<file path="src/rtl/booth_pkg.sv">
// Shared types and constants for the sequential radix-2 Booth multiplier.
package booth_pkg;

    // Default operand width (signed two's complement, legal 2..16).
    localparam int BOOTH_DEFAULT_WIDTH = 4;

    // Encoding of the examined pair {Q[0], q_m1}.
    localparam logic [1:0] BOOTH_ADD = 2'b01;
    localparam logic [1:0] BOOTH_SUB = 2'b10;

    // Controller states.
    typedef enum logic [1:0] {
        IDLE = 2'd0,
        RUN  = 2'd1,
        DONE = 2'd2
    } booth_state_t;

endpackage

</file>
<file path="src/rtl/booth_step_unit.sv">
// One radix-2 Booth iteration: conditional add/sub of M into A, then an
// arithmetic right shift of {A, Q, q_m1} by one bit.
module booth_step_unit
    import booth_pkg::*;
#(
    parameter int WIDTH = BOOTH_DEFAULT_WIDTH
) (
    input  logic [WIDTH:0]   a,
    input  logic [WIDTH-1:0] q,
    input  logic             q_m1,
    input  logic [WIDTH-1:0] m,
    output logic [WIDTH:0]   a_next,
    output logic [WIDTH-1:0] q_next,
    output logic             q_m1_next
);

    logic [WIDTH:0] m_ext;
    logic [WIDTH:0] sum;

    // Add/sub on WIDTH+1 bits so M = -2^(WIDTH-1) cannot overflow, then shift.
    always_comb begin
        m_ext = {m[WIDTH-1], m};
        sum   = a;
        case ({q[0], q_m1})
            BOOTH_ADD: sum = a + m_ext;
            BOOTH_SUB: sum = a - m_ext;
            default:   sum = a;
        endcase
        a_next    = {sum[WIDTH], sum[WIDTH:1]};
        q_next    = {sum[0], q[WIDTH-1:1]};
        q_m1_next = q[0];
    end

endmodule

</file>
<file path="src/rtl/booth_seq_ctrl.sv">
// Sequential radix-2 Booth multiplier controller. A single step unit is
// reused for WIDTH cycles; operands arrive on a valid/ready handshake and
// the product is held on a second valid/ready handshake.
// Handshake rule (both sides): a transfer happens on a rising clk edge where
// valid and ready are both 1; the producer holds valid and data until then.
module booth_seq_ctrl
    import booth_pkg::*;
#(
    parameter  int WIDTH = BOOTH_DEFAULT_WIDTH,
    localparam int CNT_W = $clog2(WIDTH + 1)
) (
    input  logic               clk,
    input  logic               rst,
    input  logic               in_valid,
    output logic               in_ready,
    input  logic [WIDTH-1:0]   m_in,
    input  logic [WIDTH-1:0]   q_in,
    output logic               out_valid,
    input  logic               out_ready,
    output logic [2*WIDTH-1:0] product,
    output logic               busy
);

    booth_state_t       state;
    booth_state_t       state_next;

    logic [WIDTH:0]     a_reg;
    logic [WIDTH-1:0]   q_reg;
    logic               q_m1_reg;
    logic [WIDTH-1:0]   m_reg;
    logic [CNT_W-1:0]   cnt;
    logic [2*WIDTH-1:0] product_reg;

    logic [WIDTH:0]     a_step;
    logic [WIDTH-1:0]   q_step;
    logic               q_m1_step;

    logic               last_step;

    assign last_step = (cnt == CNT_W'(1));
    assign product   = product_reg;

    booth_step_unit #(.WIDTH(WIDTH)) u_step (
        .a         (a_reg),
        .q         (q_reg),
        .q_m1      (q_m1_reg),
        .m         (m_reg),
        .a_next    (a_step),
        .q_next    (q_step),
        .q_m1_next (q_m1_step)
    );

    // State register.
    always_ff @(posedge clk) begin
        if (rst) state <= IDLE;
        else     state <= state_next;
    end

    // Next-state and handshake outputs, decoded from the current state only.
    always_comb begin
        state_next = state;
        in_ready   = 1'b0;
        out_valid  = 1'b0;
        busy       = 1'b0;
        case (state)
            IDLE: begin
                in_ready = 1'b1;
                if (in_valid) state_next = RUN;
            end
            RUN: begin
                busy = 1'b1;
                if (last_step) state_next = DONE;
            end
            DONE: begin
                busy      = 1'b1;
                out_valid = 1'b1;
                if (out_ready) state_next = IDLE;
            end
            default: state_next = IDLE;
        endcase
    end

    // Datapath: load operands on accept, iterate in RUN, capture the product
    // on the final step. Product holds its value until the next load.
    always_ff @(posedge clk) begin
        if (rst) begin
            a_reg       <= '0;
            q_reg       <= '0;
            q_m1_reg    <= 1'b0;
            m_reg       <= '0;
            cnt         <= '0;
            product_reg <= '0;
        end else begin
            case (state)
                IDLE: begin
                    if (in_valid) begin
                        m_reg    <= m_in;
                        q_reg    <= q_in;
                        q_m1_reg <= 1'b0;
                        a_reg    <= '0;
                        cnt      <= CNT_W'(WIDTH);
                    end
                end
                RUN: begin
                    a_reg    <= a_step;
                    q_reg    <= q_step;
                    q_m1_reg <= q_m1_step;
                    cnt      <= cnt - CNT_W'(1);
                    if (last_step) product_reg <= {a_step[WIDTH-1:0], q_step};
                end
                default: ;
            endcase
        end
    end

endmodule

</file>
<file path="config.mk">
export PLATFORM = asap7
export DESIGN_NAME = booth_seq_ctrl
export DESIGN_NICKNAME = d
export VERILOG_FILES = /design/src/rtl/booth_pkg.sv /design/src/rtl/booth_step_unit.sv /design/src/rtl/booth_seq_ctrl.sv
export SDC_FILE = /design/constraint.sdc
export NUM_CORES = 1
export LEC_CHECK = 0
export ABC_AREA = 1
export BUFFER_PORTS_ARGS = -buffer_cell BUFx2_ASAP7_75t_R
export CAP_MARGIN = 20
export CORE_MARGIN = 1
export CORE_UTILIZATION = 40
export CORNER = TC
export CTS_BUF_LIST = BUFx8_ASAP7_75t_R
export DETAILED_ROUTE_END_ITERATION = 6
export SYNTH_ARGS = -nofsm -noshare
export SYNTH_HDL_FRONTEND = slang
export SYNTH_SLANG_ARGS = --single-unit
</file>
<file path="constraint.sdc">
# times in ps, capacitances in fF
create_clock -name clk -period 477 [get_ports clk]
set_clock_uncertainty 5 [all_clocks]
set_input_delay 23.85 -clock clk [delete_from_list [all_inputs] [get_ports clk]]
set_output_delay 23.85 -clock clk [all_outputs]
set_load 1 [all_outputs]
</file>
**Word level (Yosys, flattened, before mapping)**

Cells that the tools add are included.
W data, S select, Z words.

- Register bits: 27
- Bits in latches: 0
- RAM bits: 0
- ROM bits: 0
- Bits of input ports: 12
- Output and inout port bits: 11
- Word-level logic and storage cells: 41
- Memories: 0

- Add/subtract/negate cells: 3
- Multiply operators: 0
- Divide/modulo/power cells: 0
- Order comparisons: 0
- Eq/ne operators: 8
- Shifts and indexed selects: 0
- Multiplexer cells: 16
- Bitwise logic cells: 0
- Reduce and logical (&&, ||, !) cells: 7

Operator list:

| kind | count |
|---|---|
| $pmux W5 S2 | 2 |
| $pmux W4 S2 | 1 |
| $mux W2 | 3 |
| $ne A2 B2 Y1 const B | 3 |
| $pmux W2 S3 | 1 |
| $pmux W3 S2 | 1 |
| $reduce_and A2 Y1 | 3 |
| $add A5 B5 Y5 | 1 |
| $mux W5 | 1 |
| $sub A5 B5 Y5 | 1 |
| $eq A2 B1 Y1 const B | 2 |
| $eq A2 B2 Y1 const B | 2 |
| $mux W1 | 4 |
| $mux W4 | 1 |
| $eq A3 B1 Y1 const B | 1 |
| $mux W3 | 1 |
| $reduce_and A3 Y1 | 1 |
| $sub A3 B1 Y3 const B | 1 |
| $logic_not A2 Y1 | 1 |
| $pmux W1 S2 | 1 |
| $reduce_bool A2 Y1 | 1 |
| $reduce_or A2 Y1 | 1 |

**Depth between registers and ports, before layout**

Gate-level depths: netlist of the first run.

- Word-level depth: 3
- Gate-level depth with buffers: 14
- Depth with buffers taken out: 14

**By module**

A second synthesis of the first run with hierarchy kept.

- Cells, all modules: 222
- Area, all modules: 26.025 sq um

Modules (own cells, without submodules):

| module | times used | cells an instance | area each (sq um) | seq. area each (sq um) |
|---|---|---|---|---|
| booth_seq_ctrl | 1 | 167 | 20.310 | 7.873 |
| booth_step_unit | 1 | 55 | 5.715 | 0.000 |

**Worst setup path before layout of the first run**

OpenSTA, ideal clock, no wires.

- Path kind: reg-to-reg
- Start point: register q_reg[0]
- End point: register a_reg[3]
- Setup time: 21.1 ps
- Arrival: 321.3 ps
- Data required time: 450.9 ps
- Setup slack: 129.6 ps
- Cell stages (with the launch flop): 15
- Path buffers: 0
- Clock period less this slack: 347.4 ps
- Cell sequence: DFFHQNx1 > INVx4 > NAND2x2 > NAND2x1 > XOR2x2 > FAx1 > INVx1 > NOR2x1 > INVx1 > AOI21x1 > AOI21x1 > NAND2x1 > AOI21x1 > OAI21x1 > AOI21x1

- Longest elaborated chain between the ends: 3
- Elaborated cells on any way between the ends: 4
- Those cells by class: 2 x eq/ne; 2 x mux

RTL lines:

| element | RTL line | RTL |
|---|---|---|
| from (decl) | booth_seq_ctrl.sv:28 | `logic [WIDTH-1:0] q_reg;` |
| from (signal assigned) | booth_seq_ctrl.sv:98 | `q_reg <= q_in;` |
| from (signal assigned) | booth_seq_ctrl.sv:106 | `q_reg <= q_step;` |
| $eq A2 B2 Y1 / $eq A2 B1 Y1 (equally long branches) | booth_step_unit.sv:24 | `case ({q[0], q_m1})` |
| $pmux W5 S2 (*) | booth_step_unit.sv:24 |  |
| $pmux W5 S2 (*) | booth_seq_ctrl.sv:94 | `case (state)` |
| to (signal assigned) | booth_seq_ctrl.sv:105 | `a_reg <= a_step;` |
| to (decl) | booth_seq_ctrl.sv:27 | `logic [WIDTH:0] a_reg;` |

Mark *: on every way between the ends. The rest lies on a longest branch, timed or not.
A chain may end at the register's enable or synchronous reset.

**Worst setup path after layout of the first run**

- Start point: register q_reg[0]
- End point: register product_reg[7], in the netlist product[7]

- Longest elaborated chain between the ends: 2
- Elaborated cells on any way between the ends: 3
- Those cells by class: 2 x eq/ne; 1 x mux

RTL lines:

| element | RTL line | RTL |
|---|---|---|
| $eq A2 B2 Y1 / $eq A2 B1 Y1 (equally long branches) | booth_step_unit.sv:24 |  |
| $pmux W5 S2 (*) | booth_step_unit.sv:24 |  |
| to (signal assigned) | booth_seq_ctrl.sv:109 | `if (last_step) product_reg <= {a_step[WIDTH-1:0], q_step};` |
| to (decl) | booth_seq_ctrl.sv:32 | `logic [2*WIDTH-1:0] product_reg;` |

Marked as above.

==> out/qor_table.md, run 1 <==
| Stage | Quantity | Reported |
|---|---|---|
| route | Router iterations before antenna repair | 3 |
| global routing | GRT Util Overall | 5.111% |
| layout | Ant. Diodes | 0 |
| route | DRT iter0 DRCs | 37 |
| route | Post-detailed-route count of antenna-violating nets | 0 |
| clock network | Maximum buffer depth of the clock tree | 2 |
| min path | Hold Crit Start | rst |
| route | Routed length per placed instance | 1.312 um |
| yosys | Compound-Gate Fraction of Synth Area | 24.88% |
| yosys | Total number of yosys warnings | 1 |
| worst setup path | Worst reg2reg path depth | 14 |
| global routing | Aggregate global routing overflow | 0 |
| yosys | Syn Nets | 216 |
| placed design | Number of buffer cells added on primary ports | 22 |
| placed design | Weighted congestion reported at the end of routability-driven placement | 0.5039 |
| yosys | Post-synthesis cell type count | 26 |
| route | Via-to-Cell Ratio | 5.532 |
| worst setup path | Worst r2r src | q_reg[0]$_SDFFE_PP0P_ |
| timing | Post-route clock period utilization | 74.55% |
| placed design | HPWL Detailed | 297.2 um |
| worst setup path | CP startpoint kind | flop |
| die | Row cnt | 28 |
| min path | Hold-critical path endpoint | cnt[0]$_SDFFE_PP0P_ |
| yosys | Largest family of logic cells by synthesized area | simple AND/OR/NAND/NOR gates |
| timing | Final setup fails | 0 |
| worst setup path | Type of the worst setup path | reg -> reg |
| global routing | Vias in the first global route | 1486 |
| layout | Flip-flop count of the largest register, all copies and words added | 8 |
| timing | Peak clock frequency supported by timing | 2812 MHz |
| clock network | Number of H-tree levels | 1 |
| layout | Final Core Density | 47.21% |
| min path | Depth of the worst hold-timing path | 3 |
| layout | Highest-count cells in the layout ignoring fill and taps | INVx1 (35), BUFx2 (27), DFFHQNx1 (26), NOR2x1 (19), AND2x2 (18) |
| die | Standard cell core area | 57.97 sq um |
| yosys | Post-Syn Instances | 202 |
| die | Die Area | 94.15 sq um |
| layout | Syn-to-layout area delta | 15.30% |
| yosys | Simple-gate share of the synthesized area | 28.13% |
| worst setup path | Worst Setup End Kind | flop |
| power and ir drop | Power density over cell area | 6488 nW/um^2 |
| route | Drt drc | 0 |
| worst setup path | Reg2reg end | product[7]$_SDFFE_PP0P_ |
| yosys | Adder and majority cell fraction of the synthesized area | 1.720% |
| clock network | Clock transition at path regs | 18 ps |
| worst setup path | Flop2flop setup slack | 121 ps |
| timing | Worst-case headroom to the max-slew limit | 53.92% |
| timing | Transition time at the pin with the least slew margin | 147.5 ps |
| job | Max-cap violations | 0 |
| layout | Post-layout nets | 241 |
| clock network | CTS tree | built |
| worst setup path | Arrival @ worst endpoint | 384 ps |
| clock network | Worst-skew pair later-pin latency | 46 ps |
| route | Final routed wirelength across all metal layers | 370 um |
| die | I/O pins | 23 |
| global routing | Maximum number of pins on one net before global-route repair | 22 |
| global routing | Global-route wire length before repair | 644 um |
| clock network | Post-CTS setup repair buffer count | 0 |
| outcome | Run status | finished clean |
| layout | Most common cell after layout, fill and taps aside | INVx1 |
| yosys | Avg Inst Size Synth | 0.1175 sq um |
| route | Total vias in the final route | 1560 |
| layout | Fraction of final layout cells with drive strength greater than 1 | 34.51% |
| yosys | Synthesized area | 23.74 sq um |
| timing | Number of endpoints with negative hold slack in the final report | 0 |
| die | Overall die width | 9.703 um |
| clock network | Number of buffers added by the clock tree synthesis step | 3 |
| yosys | Sequential cell area fraction in the yosys report | 31.94% |
| layout | Finished layout cell area | 27.37 sq um |
| worst setup path | Critical-path maximum fanout | 7 |
| yosys | Synthesized-area fraction occupied by xor and xnor cells | 3.440% |
| timing | Shortest clock period the worst path allows after layout | 355.6 ps |
| placed design | Post-Place Cell Area | 26.30 sq um |
| power and ir drop | Leakage power total | 23.68 nW |
| clock network | CTS Root Cell | BUFx8 |
| timing | Setup total negative slack | 0 ps |
| power and ir drop | Maximum VDD drop | 1.941 mV |
| die | Effective utilization at floorplan | 40.95% |
| min path | Hold Path Class | in -> reg |
| clock network | Clock sink count | 26 |
| worst setup path | Required time worst endpoint | 506 ps |
| die | Floorplan die height | 9.703 um |
| timing | RSZ-0062 raised after global routing | no |
| yosys | Register bit total from synthesis | 26 |
| timing | Number of max-slew violations in the final report | 0 |
per-layer routing:
layer | up-vias | track usage [%] | wire, um
M3 | 58 | 9.741 | 171
M5 | 0 | 1.055 | 11
M2 | 812 | 12.22 | 165
M6 | 0 | 0 | 0
M1 | 676 | - | -
M4 | 14 | 1.814 | 22
M7 | - | 0 | 0
power breakdown:
group / internal (mW) / total, mW / switching, mW / leakage (nW)
registers: 0.0700 / 0.0748 / 0.00486 / 5.78
logic: 0.0244 / 0.0545 / 0.0301 / 16.9
clock network: 0.0285 / 0.0482 / 0.0197 / 0.955
total: 0.123 / 0.178 / 0.0547 / 23.7
layout make-up:
cell class / instances / area (sq um)
fill: 302 / 30.60
timing repair buffer: 27 / 1.968
sequential: 26 / 7.582
tap: 56 / 1.633
inverter: 37 / 1.677
multi-input combinational: 132 / 13.81
clock buffer: 4 / 0.6998
synth_stat cells, drive strengths merged:
cell type / count / area share, %
AND2: 18 / 6.6
AND3: 8 / 2.9
AO21: 17 / 6.3
AO32: 2 / 0.98
AOI21: 13 / 6.4
BUF: 7 / 2.8
DFFHQN: 26 / 32
FA: 2 / 1.7
INV: 37 / 7.1
NAND2: 16 / 6.6
NAND3: 5 / 3.9
NOR2: 20 / 7.6
OA21: 17 / 7.3
OAI21: 8 / 3.9
OR2: 1 / 0.37
XNOR2: 3 / 2.1
XOR2: 2 / 1.4
worst max-delay path by stage:
stage,cells past startpoint,startpoint,slack (ps),endpoint
after floorplan,14,q_reg[0]$_SDFFE_PP0P_,130,a_reg[3]$_SDFFE_PP0P_
after global placement,14,q_reg[0]$_SDFFE_PP0P_,121,a_reg[3]$_SDFFE_PP0P_
after detailed placement,14,q_reg[0]$_SDFFE_PP0P_,115,product[7]$_SDFFE_PP0P_
after CTS,14,q_reg[0]$_SDFFE_PP0P_,119,product[7]$_SDFFE_PP0P_
after global routing,14,q_reg[0]$_SDFFE_PP0P_,103,a_reg[3]$_SDFFE_PP0P_
final,14,q_reg[0]$_SDFFE_PP0P_,121,product[7]$_SDFFE_PP0P_
metrics by stage:
stage | hold slack, ps | worst slack [ps] | power, mW | instances
5_1_grt | 11.19 | 103.1 | 0.1834 | 282
3_5_place_dp | 46.38 | 115.5 | 0.1315 | 273
6_report | 10.32 | 121.4 | 0.1775 | 282
4_1_cts | 10.95 | 119.0 | 0.1791 | 282
2_1_floorplan | 29.69 | 129.6 | 0.1264 | 202
3_3_place_gp | 46.34 | 120.7 | 0.1314 | 273
critical path: stages, from the launching register on:
cell and delay [ps]:
DFFHQNx1 71, INVx4 15, NAND2x2 29, NAND2x1 16
XOR2x2 38, FAx1 25, INVx1 26, NOR2x1 19
INVx1 15, AOI21x1 12, AOI21x1 14, NAND2x1 12
AOI21x1 18, NOR2x1 15, AOI21x1 12
logic make-up (layout without fill, tap and decap cells):
logic type,after synthesis,in the layout
AOI/OAI and AO/OA,57,57
xor gates and xnor gates,5,5
adders and majority gates,2,2
buffers and inverters,44,68
DFF,26,26
and+or+nand+nor,68,68
timing repair:
action,in CTS,in global routing
hold buffers,5,0
hold endpoints to repair,8,0
gates resized for setup,0,0
No activity file was read; power rests on OpenSTA's default activity.
==> run 2: changes to the inputs <==
--- a/config.mk
+++ b/config.mk
@@ -5,7 +5,7 @@
 export SDC_FILE = /design/constraint.sdc
 export NUM_CORES = 1
 export LEC_CHECK = 0
-export ABC_AREA = 1
+export ABC_AREA = 0
 export BUFFER_PORTS_ARGS = -buffer_cell BUFx2_ASAP7_75t_R
 export CAP_MARGIN = 20
 export CORE_MARGIN = 1
==> constraint.sdc (replaced) <==
# times in ps, capacitances in fF
create_clock -name clk -period 367 [get_ports clk]
set_clock_uncertainty 5 [all_clocks]
set_input_delay 18.35 -clock clk [delete_from_list [all_inputs] [get_ports clk]]
set_output_delay 18.35 -clock clk [all_outputs]
set_load 1 [all_outputs]
==> run 2 against run 1 <==
The flow now finishes with violations (setup timing). Highest routed layer unchanged. Critical endpoint is now product[6]$_SDFFE_PP0P_. Sequential share of layout area grew 0.93 points. Synthesized cell count shrank 14%. Worst setup slack lost 130 ps. First-iteration DRC count shrank 41%. Routed wire length grew 14%. Cell count shrank 6.0%. Core utilization grew 2.2 points.
==> out/qor_table.md, run 2 <==
| Stage | Quantity | Reported | vs previous |
|---|---|---|---|
| yosys | Avg Inst Size Synth | 0.1258 sq um | +7.1% |
| yosys | Sequential cell area fraction in the yosys report | 34.83% | +2.9 points |
| placed design | Post-Place Cells | 252 | -7.7% |
| yosys | Main synth FF type | DFFHQNx1 |  |
| power and ir drop | Leakage power total | 23.07 nW | -2.6% |
| timing | Final setup fails | 2 | +2 |
| layout | Fraction of final layout cells with drive strength greater than 1 | 41.23% | +6.7 points |
| route | Drt drc | 0 | unchanged |
| route | Router iterations before antenna repair | 3 | unchanged |
| die | Floorplan die height | 9.376 um | -3.4% |
| timing | Worst Slack Setup Final | -8.665 ps | -130.1 ps |
| clock network | CTS tree | built |  |
| timing | Setup total negative slack | -15.40 ps | -15.40 ps |
| route | M4 WL post-DR | 26 um | +18% |
| route | Final routed wirelength across all metal layers | 422 um | +14% |
| yosys | Post-synthesis cell type count | 31 | +19% |
| layout | Flip-flop count of the largest register, all copies and words added | 8 | unchanged |
| route | DRT iter0 DRCs | 22 | -41% |
| layout | Syn-to-layout area delta | 21.63% |  |
| global routing | Vias in the first global route | 1599 | +7.6% |
| worst setup path | Critical-path maximum fanout | 2 | -5 |
| die | I/O pins | 23 | unchanged |
| die | Effective utilization at floorplan | 40.66% | -0.29 points |
| die | Row cnt | 27 | -3.6% |
| timing | Number of max-slew violations in the final report | 0 | unchanged |
| worst setup path | Stage delay of the slowest cell on the critical path | 68 ps | -3 ps |
| route | Routed length per placed instance | 1.592 um | +21% |
| layout | Most common cell after layout, fill and taps aside | BUFx2 |  |
| layout | Post-layout nets | 226 | -6.2% |
| clock network | Maximum buffer depth of the clock tree | 2 | unchanged |
| timing | Worst-case headroom to the max-slew limit | 59.09% | +5.2 points |
| clock network | Number of buffers added by the clock tree synthesis step | 3 | unchanged |
| clock network | Number of H-tree levels | 1 | unchanged |
| min path | Hold Path Class | in -> reg |  |
| worst setup path | CP startpoint kind | flop |  |
| timing | Number of endpoints with negative hold slack in the final report | 0 | unchanged |
| route | Routed M2 length | 163 um | -1.2% |
| die | Die Area | 87.91 sq um | -6.6% |
| route | Post-detailed-route count of antenna-violating nets | 0 | unchanged |
| clock network | Post-CTS setup repair buffer count | 0 | unchanged |
| power and ir drop | Maximum VDD drop | 2.157 mV | +11% |
| layout | Highest-count cells in the layout ignoring fill and taps | BUFx2 (31), DFFHQNx1 (26), INVx1 (24), NAND2x1 (15) |  |
| die | Overall die width | 9.376 um | -3.4% |
| placed design | Number of buffer cells added on primary ports | 22 | unchanged |
| global routing | GRT Util Overall | 6.216% | +1.1 points |
| worst setup path | Worst Setup End Kind | flop |  |
| worst setup path | Cell family with most CP delay | XOR/XNOR gates |  |
| yosys | Share of async-settable or async-resettable flops after synthesis | 0% | unchanged |
| worst setup path | Worst Path Buf+Inv | 2 | -1 |
| yosys | Most instantiated cells after synthesis | DFFHQNx1 (26), INVx1 (24), NAND2x1 (15), AND2x2 (14), OA211x2 (14) |  |
| clock network | Clock transition at path regs | 20 ps | +2 ps |
| route | Via-to-Cell Ratio | 6.128 | +11% |
| outcome | Failing checks | setup timing |  |
| yosys | Dominant cells by area after synthesis | DFFHQNx1 (35%), OA211x2 (7.5%), NAND2x1 (6.0%) |  |
| placed design | Weighted congestion reported at the end of routability-driven placement | 0.5062 | +0.46% |
| yosys | Post-synth top area share | 34.83% | +2.9 points |
| global routing | Aggregate global routing overflow | 0 | unchanged |
| timing | Transition time at the pin with the least slew margin | 130.9 ps | -16.55 ps |
| placed design | HPWL Detailed | 331.3 um | +11% |
| outcome | Run status | complete, but fails checks |  |
| timing | Post-route clock period utilization | 102.4% | +28 points |
| worst setup path | Cells along the critical path | INVx5 > AO21x1 > XOR2x2 > FAx1 > INVx1 > FAx1 > XOR2x2 > OR3x1 > AND2x2 > XNOR2x2 > NAND2x1 > OA211x2 |  |
| timing | Peak clock frequency supported by timing | 2662 MHz | -5.3% |
| worst setup path | Required time worst endpoint | 404 ps | -102 ps |
| global routing | Maximum number of pins on one net before global-route repair | 23 | +4.5% |
| route | Total vias in the final route | 1624 | +4.1% |
| yosys | Register bit total from synthesis | 26 | unchanged |
| layout | Ant. Diodes | 0 | unchanged |
| layout | Fillers | 275 | -8.9% |
| clock network | Post-cts sizing count | 0 | unchanged |
| worst setup path | Arrival @ worst endpoint | 412 ps | +28 ps |
| layout | Non-Filler Instances | 265 | -6.0% |
| yosys | Syn Nets | 187 | -13% |
| timing | RSZ-0062 raised after global routing | yes |  |
| worst setup path | Type of the worst setup path | reg -> reg |  |
| route | Total length of routed M3 wires | 212 um | +24% |
| timing | Shortest clock period the worst path allows after layout | 375.7 ps | +20.06 ps |
| yosys | Post-Syn Instances | 173 | -14% |
| worst setup path | Cell at the slowest stage of the critical path | DFFHQNx1 |  |
| job | Max-cap violations | 0 | unchanged |
| die | Standard cell core area | 53.54 sq um | -7.6% |
| clock network | Worst-skew pair later-pin latency | 47 ps | about the same |
| global routing | Global-route wire length before repair | 698 um | +8.4% |
| clock network | CTS Root Cell | BUFx8 |  |
| clock network | Clock sink count | 26 | unchanged |
| power and ir drop | Power density over cell area | 8396 nW/um^2 | +29% |
| yosys | Total number of yosys warnings | 1 | unchanged |
| yosys | Cell accounting for the most synthesized area | DFFHQNx1 |  |
| timing | WHS | 7.983 ps | -2.332 ps |
| yosys | Top-count cell post-synth | DFFHQNx1 |  |
| yosys | Synthesized area | 21.77 sq um | -8.3% |
## run 2: cell count changes in the layout (fill, tap and decap cells not counted), sizes merged, moves of 6 or more
cell | before | now
OA21 | 17 | 4
AOI21 | 13 | 6
OR3 | 0 | 10
BUF | 31 | 43
AO21 | 17 | 9
INV | 37 | 27
OA211 | 0 | 14
OAI21 | 8 | 2
NOR2 | 20 | 3
## run 2: report_power, final
group / leakage, nW / internal (mW) / switching [mW]
registers: 5.79 / 0.0912 / 0.00549
logic: 16.5 / 0.0348 / 0.0344
clock network: 0.793 / 0.0291 / 0.0274
total: 23.1 / 0.155 / 0.0672
## run 2: final cells by class
cell class	count	area, sq um	area share (%)
multi-input combinational	115	12.45	47.03
sequential	26	7.582	28.63
timing repair buffer	40	3.047	11.51
tap	54	1.575	5.947
inverter	26	1.225	4.626
clock buffer	3	0.5249	1.982
clock inverter	1	0.07290	0.2753
## run 2: routing by layer
metal  GRT usage, %  vias to the layer above  part of all wire, %
M4            1.735                       19                  6.2
M5            2.403                        0                  4.7
M1                -                      672                    -
M3            12.94                       68                   50
M7                0                        -                    0
M2            13.03                      865                   39
M6                0                        0                    0
## run 2: worst paths after layout
path / from / to / slack [ps] / cells past startpoint
setup / recovery: q_reg[0]$_SDFFE_PP0P_ / product[6]$_SDFFE_PP0P_ / -9 / 12
hold reg to reg: q_reg[1]$_SDFFE_PP0P_ / q_reg[1]$_SDFFE_PP0P_ / 59 / 1
hold / removal: rst / cnt[1]$_SDFFE_PP0P_ / 8 / 3
setup reg to reg: q_reg[0]$_SDFFE_PP0P_ / product[6]$_SDFFE_PP0P_ / -9 / 12
## run 2: stage by stage
step	area [sq um]	total power [mW]	utilization, %	worst slack [ps]
after global routing	26.48	0.2285	49.46	-20.33
after global placement	25.22	0.1664	47.11	-7.282
after detailed placement	25.22	0.1674	47.11	-12.00
after CTS	26.48	0.2235	49.46	-9.548
final	26.48	0.2223	49.46	-8.665
after floorplan	21.77	0.1544	-	-19.65
## run 2: worst register-to-register path, stage by stage (launching register included)
cell	delay, ps
DFFHQNx1	68
INVx5	10
AO21x1	22
XOR2x2	29
FAx1	26
INVx1	23
FAx1	27
XOR2x2	36
OR3x1	30
AND2x2	21
XNOR2x2	31
NAND2x1	9
OA211x2	35
## run 2: kinds of logic after synthesis
logic type	Yosys count	synth area share [%]
XOR/XNOR	6	4.488
buffers and inverters	32	7.971
AND/OR/NAND/NOR	58	24.31
adder cells (fa/ha/maj)	4	3.081
flip-flops	26	34.83
AO/OA/AOI/OAI	47	25.32
## run 2: timing repair
item	in CTS	in global routing
hold buffers	9	0
endpoints found under the setup margin	2	2
pin swaps	0	1
endpoints found under the hold margin	10	0
==> run 3: changes to the inputs <==
--- a/config.mk
+++ b/config.mk
@@ -5,7 +5,7 @@
 export SDC_FILE = /design/constraint.sdc
 export NUM_CORES = 1
 export LEC_CHECK = 0
-export ABC_AREA = 0
+export ABC_AREA = 1
 export BUFFER_PORTS_ARGS = -buffer_cell BUFx2_ASAP7_75t_R
 export CAP_MARGIN = 20
 export CORE_MARGIN = 1
@@ -13,6 +13,7 @@
 export CORNER = TC
 export CTS_BUF_LIST = BUFx8_ASAP7_75t_R
 export DETAILED_ROUTE_END_ITERATION = 6
+export REMOVE_ABC_BUFFERS = 1
 export SYNTH_ARGS = -nofsm -noshare
 export SYNTH_HDL_FRONTEND = slang
 export SYNTH_SLANG_ARGS = --single-unit
==> run 3 against run 2 <==
The run now ends clean. Final area increased by 4.0%. Sequential power decreased by 0.8%. Via count decreased by 7.1%. Worst setup slack improved by 42 ps. Worst hold slack got worse by 4.1 ps. Global-route usage decreased by 1.1 points. Sequential share of layout area decreased by 1.1 points. Cell count increased by 7.5%. Critical endpoint is now a_reg[3]$_SDFFE_PP0P_. Largest power group unchanged.
==> out/qor_table.md, run 3 (synthesis results as in run 1) <==
| Stage | Quantity | Reported | vs previous |
|---|---|---|---|
| outcome | Run status | finished clean |  |
| clock network | Post-CTS setup repair buffer count | 0 | unchanged |
| timing | RSZ-0062 raised after global routing | no |  |
| route | Post-detailed-route count of antenna-violating nets | 0 | unchanged |
| layout | Syn-to-layout area delta | 15.97% |  |
| power and ir drop | Power density over cell area | 8193 nW/um^2 | -2.4% |
| layout | Sequential cell area in the final layout | 7.582 sq um | unchanged |
| layout | Flip-flop count of the largest register, all copies and words added | 8 | unchanged |
| clock network | Number of buffers added by the clock tree synthesis step | 3 | unchanged |
| timing | Post-route clock period utilization | 90.96% | -11 points |
| worst setup path | Most common cell on crit path | AOI21x1 |  |
| global routing | Maximum number of pins on one net before global-route repair | 22 | -4.3% |
| clock network | Number of H-tree levels | 1 | unchanged |
| clock network | Maximum buffer depth of the clock tree | 2 | unchanged |
| clock network | Clock transition at path regs | 19 ps | about the same |
| global routing | Vias in the first global route | 1509 | -5.6% |
| worst setup path | Type of the worst setup path | reg -> reg |  |
| worst setup path | Cells along the critical path | INVx4 > NAND2x2 > NAND2x1 > XOR2x2 > FAx1 > INVx1 > NOR2x1 > INVx1 > AOI21x1 > AOI21x1 > NAND2x1 > AOI21x1 > OAI21x1 > AOI21x1 |  |
| die | Effective utilization at floorplan | 40.95% | +0.29 points |
| layout | Post-layout nets | 244 | +8.0% |
| clock network | CTS tree | built |  |
| timing | Transition time at the pin with the least slew margin | 149.3 ps | +18.36 ps |
| layout | Fraction of final layout cells with drive strength greater than 1 | 35.37% | -5.9 points |
| clock network | Worst-skew pair later-pin latency | 47 ps | about the same |
| worst setup path | Critical-path maximum fanout | 3 | +1 |
| timing | Setup total negative slack | 0 ps | +15.40 ps |
| die | Standard cell core area | 57.97 sq um | +8.3% |
| worst setup path | CP startpoint kind | flop |  |
| route | Total vias in the final route | 1508 | -7.1% |
| power and ir drop | Maximum VDD drop | 2.494 mV | +16% |
| die | Row cnt | 28 | +3.7% |
| job | Max-cap violations | 0 | unchanged |
| route | DRT iter0 DRCs | 17 | -23% |
| worst setup path | Cell at the slowest stage of the critical path | DFFHQNx1 |  |
| route | Routed length per placed instance | 1.263 um | -21% |
| route | Final routed wirelength across all metal layers | 360 um | -15% |
| clock network | Clock sink count | 26 | unchanged |
| route | Via-to-Cell Ratio | 5.291 | -14% |
| timing | Shortest clock period the worst path allows after layout | 333.8 ps | -41.85 ps |
| route | Drt drc | 0 | unchanged |
| timing | Number of endpoints with negative hold slack in the final report | 0 | unchanged |
| global routing | Aggregate global routing overflow | 0 | unchanged |
| placed design | HPWL Detailed | 290.2 um | -12% |
| die | Floorplan die height | 9.703 um | +3.5% |
| layout | Final Core Density | 47.48% | -2.0 points |
| die | I/O pins | 23 | unchanged |
| placed design | Weighted congestion reported at the end of routability-driven placement | 0.5024 | -0.75% |
| power and ir drop | Leakage power total | 23.94 nW | +3.7% |
| worst setup path | Arrival @ worst endpoint | 364 ps | -49 ps |
| timing | Final setup fails | 0 | -2 |
| placed design | Number of buffer cells added on primary ports | 22 | unchanged |
| die | Die Area | 94.15 sq um | +7.1% |
| layout | Non-Filler Instances | 285 | +7.5% |
| layout | Finished layout cell area | 27.53 sq um | +4.0% |
| min path | Hold Path Class | in -> reg |  |
| layout | Ant. Diodes | 0 | unchanged |
| layout | Highest-count cells in the layout ignoring fill and taps | INVx1 (35), BUFx2 (27), DFFHQNx1 (26), NOR2x1 (19), AND2x2 (18) |  |
| layout | Most common cell after layout, fill and taps aside | INVx1 |  |
| layout | Fillers | 331 | +20% |
| placed design | Post-Place Cells | 276 | +9.5% |
| timing | Number of max-slew violations in the final report | 0 | unchanged |
| global routing | GRT Util Overall | 5.160% | -1.1 points |
| timing | Peak clock frequency supported by timing | 2996 MHz | +13% |
| worst setup path | Stage delay of the slowest cell on the critical path | 71 ps | +3 ps |
| layout | Footprint of the multi-input gates | 13.81 sq um | +11% |
| placed design | Post-Place Cell Area | 26.56 sq um | +5.3% |
| worst setup path | Required time worst endpoint | 397 ps | -7 ps |
| timing | Worst-case headroom to the max-slew limit | 53.36% | -5.7 points |
| clock network | CTS Root Cell | BUFx8 |  |
| global routing | Global-route wire length before repair | 654 um | -6.3% |
| worst setup path | Worst Setup End Kind | flop |  |
| route | Router iterations before antenna repair | 2 | -1 |
| die | Overall die width | 9.703 um | +3.5% |
-- run 3: critical path: cells and delay by family (launching register included) --
kind,cells,cell delay [ps]
adder cells (fa/ha/maj),1,25
AO/OA/AOI/OAI,5,72
AND/OR/NAND/NOR,4,56
buffers and inverters,3,55
flip-flops,1,71
XOR/XNOR,1,36
-- run 3: metal layers --
metal / share of wire, % / vias up / GRT usage (%) / wire [um]
M3: 44 / 39 / 9.482 / 157
M6: 0 / 0 / 0 / 0
M7: 0 / - / 0 / 0
M1: - / 682 / - / -
M4: 4.7 / 12 / 1.518 / 17
M5: 3.1 / 0 / 1.407 / 11
M2: 48 / 775 / 12.72 / 173
-- run 3: cell type report --
class	count	share of cell area, %
Inverter	37	6.091
Timing Repair Buffer	30	8.104
Clock inverter	1	0.2648
Sequential cell	26	27.54
Multi-Input combinational cell	132	50.16
Clock buffer	3	1.907
Tap cell	56	5.932
-- run 3: path summary, 6_finish.rpt --
path	from	to	slack (ps)	depth (start not counted)
worst max-delay path	q_reg[0]$_SDFFE_PP0P_	a_reg[3]$_SDFFE_PP0P_	33	14
worst max register to register	q_reg[0]$_SDFFE_PP0P_	a_reg[3]$_SDFFE_PP0P_	33	14
worst min-delay path	rst	cnt[0]$_SDFFE_PP0P_	4	3
worst min register to register	product[7]$_SDFFE_PP0P_	product[7]$_SDFFE_PP0P_	62	3
-- run 3: power breakdown --
group	internal (mW)	leakage, nW	switching, mW
Clock	0.0291	0.793	0.0275
Combinational	0.0328	17.4	0.0402
Sequential	0.0907	5.78	0.00514
-- run 3: stage by stage --
step	power [mW]	setup slack, ps	hold slack [ps]
after global placement	0.1720	32.74	40.60
after detailed placement	0.1719	26.98	40.80
after CTS	0.2277	32.13	4.778
after floorplan	0.1616	19.04	8.059
after global routing	0.2330	16.15	5.604
final	0.2255	33.19	3.861
-- run 3: timing repair --
| item | CTS | global route |
|---|---|---|
| hold buffers | 5 | 0 |
| resized for setup | 0 | 0 |
| endpoints found under the hold margin | 8 | 0 |
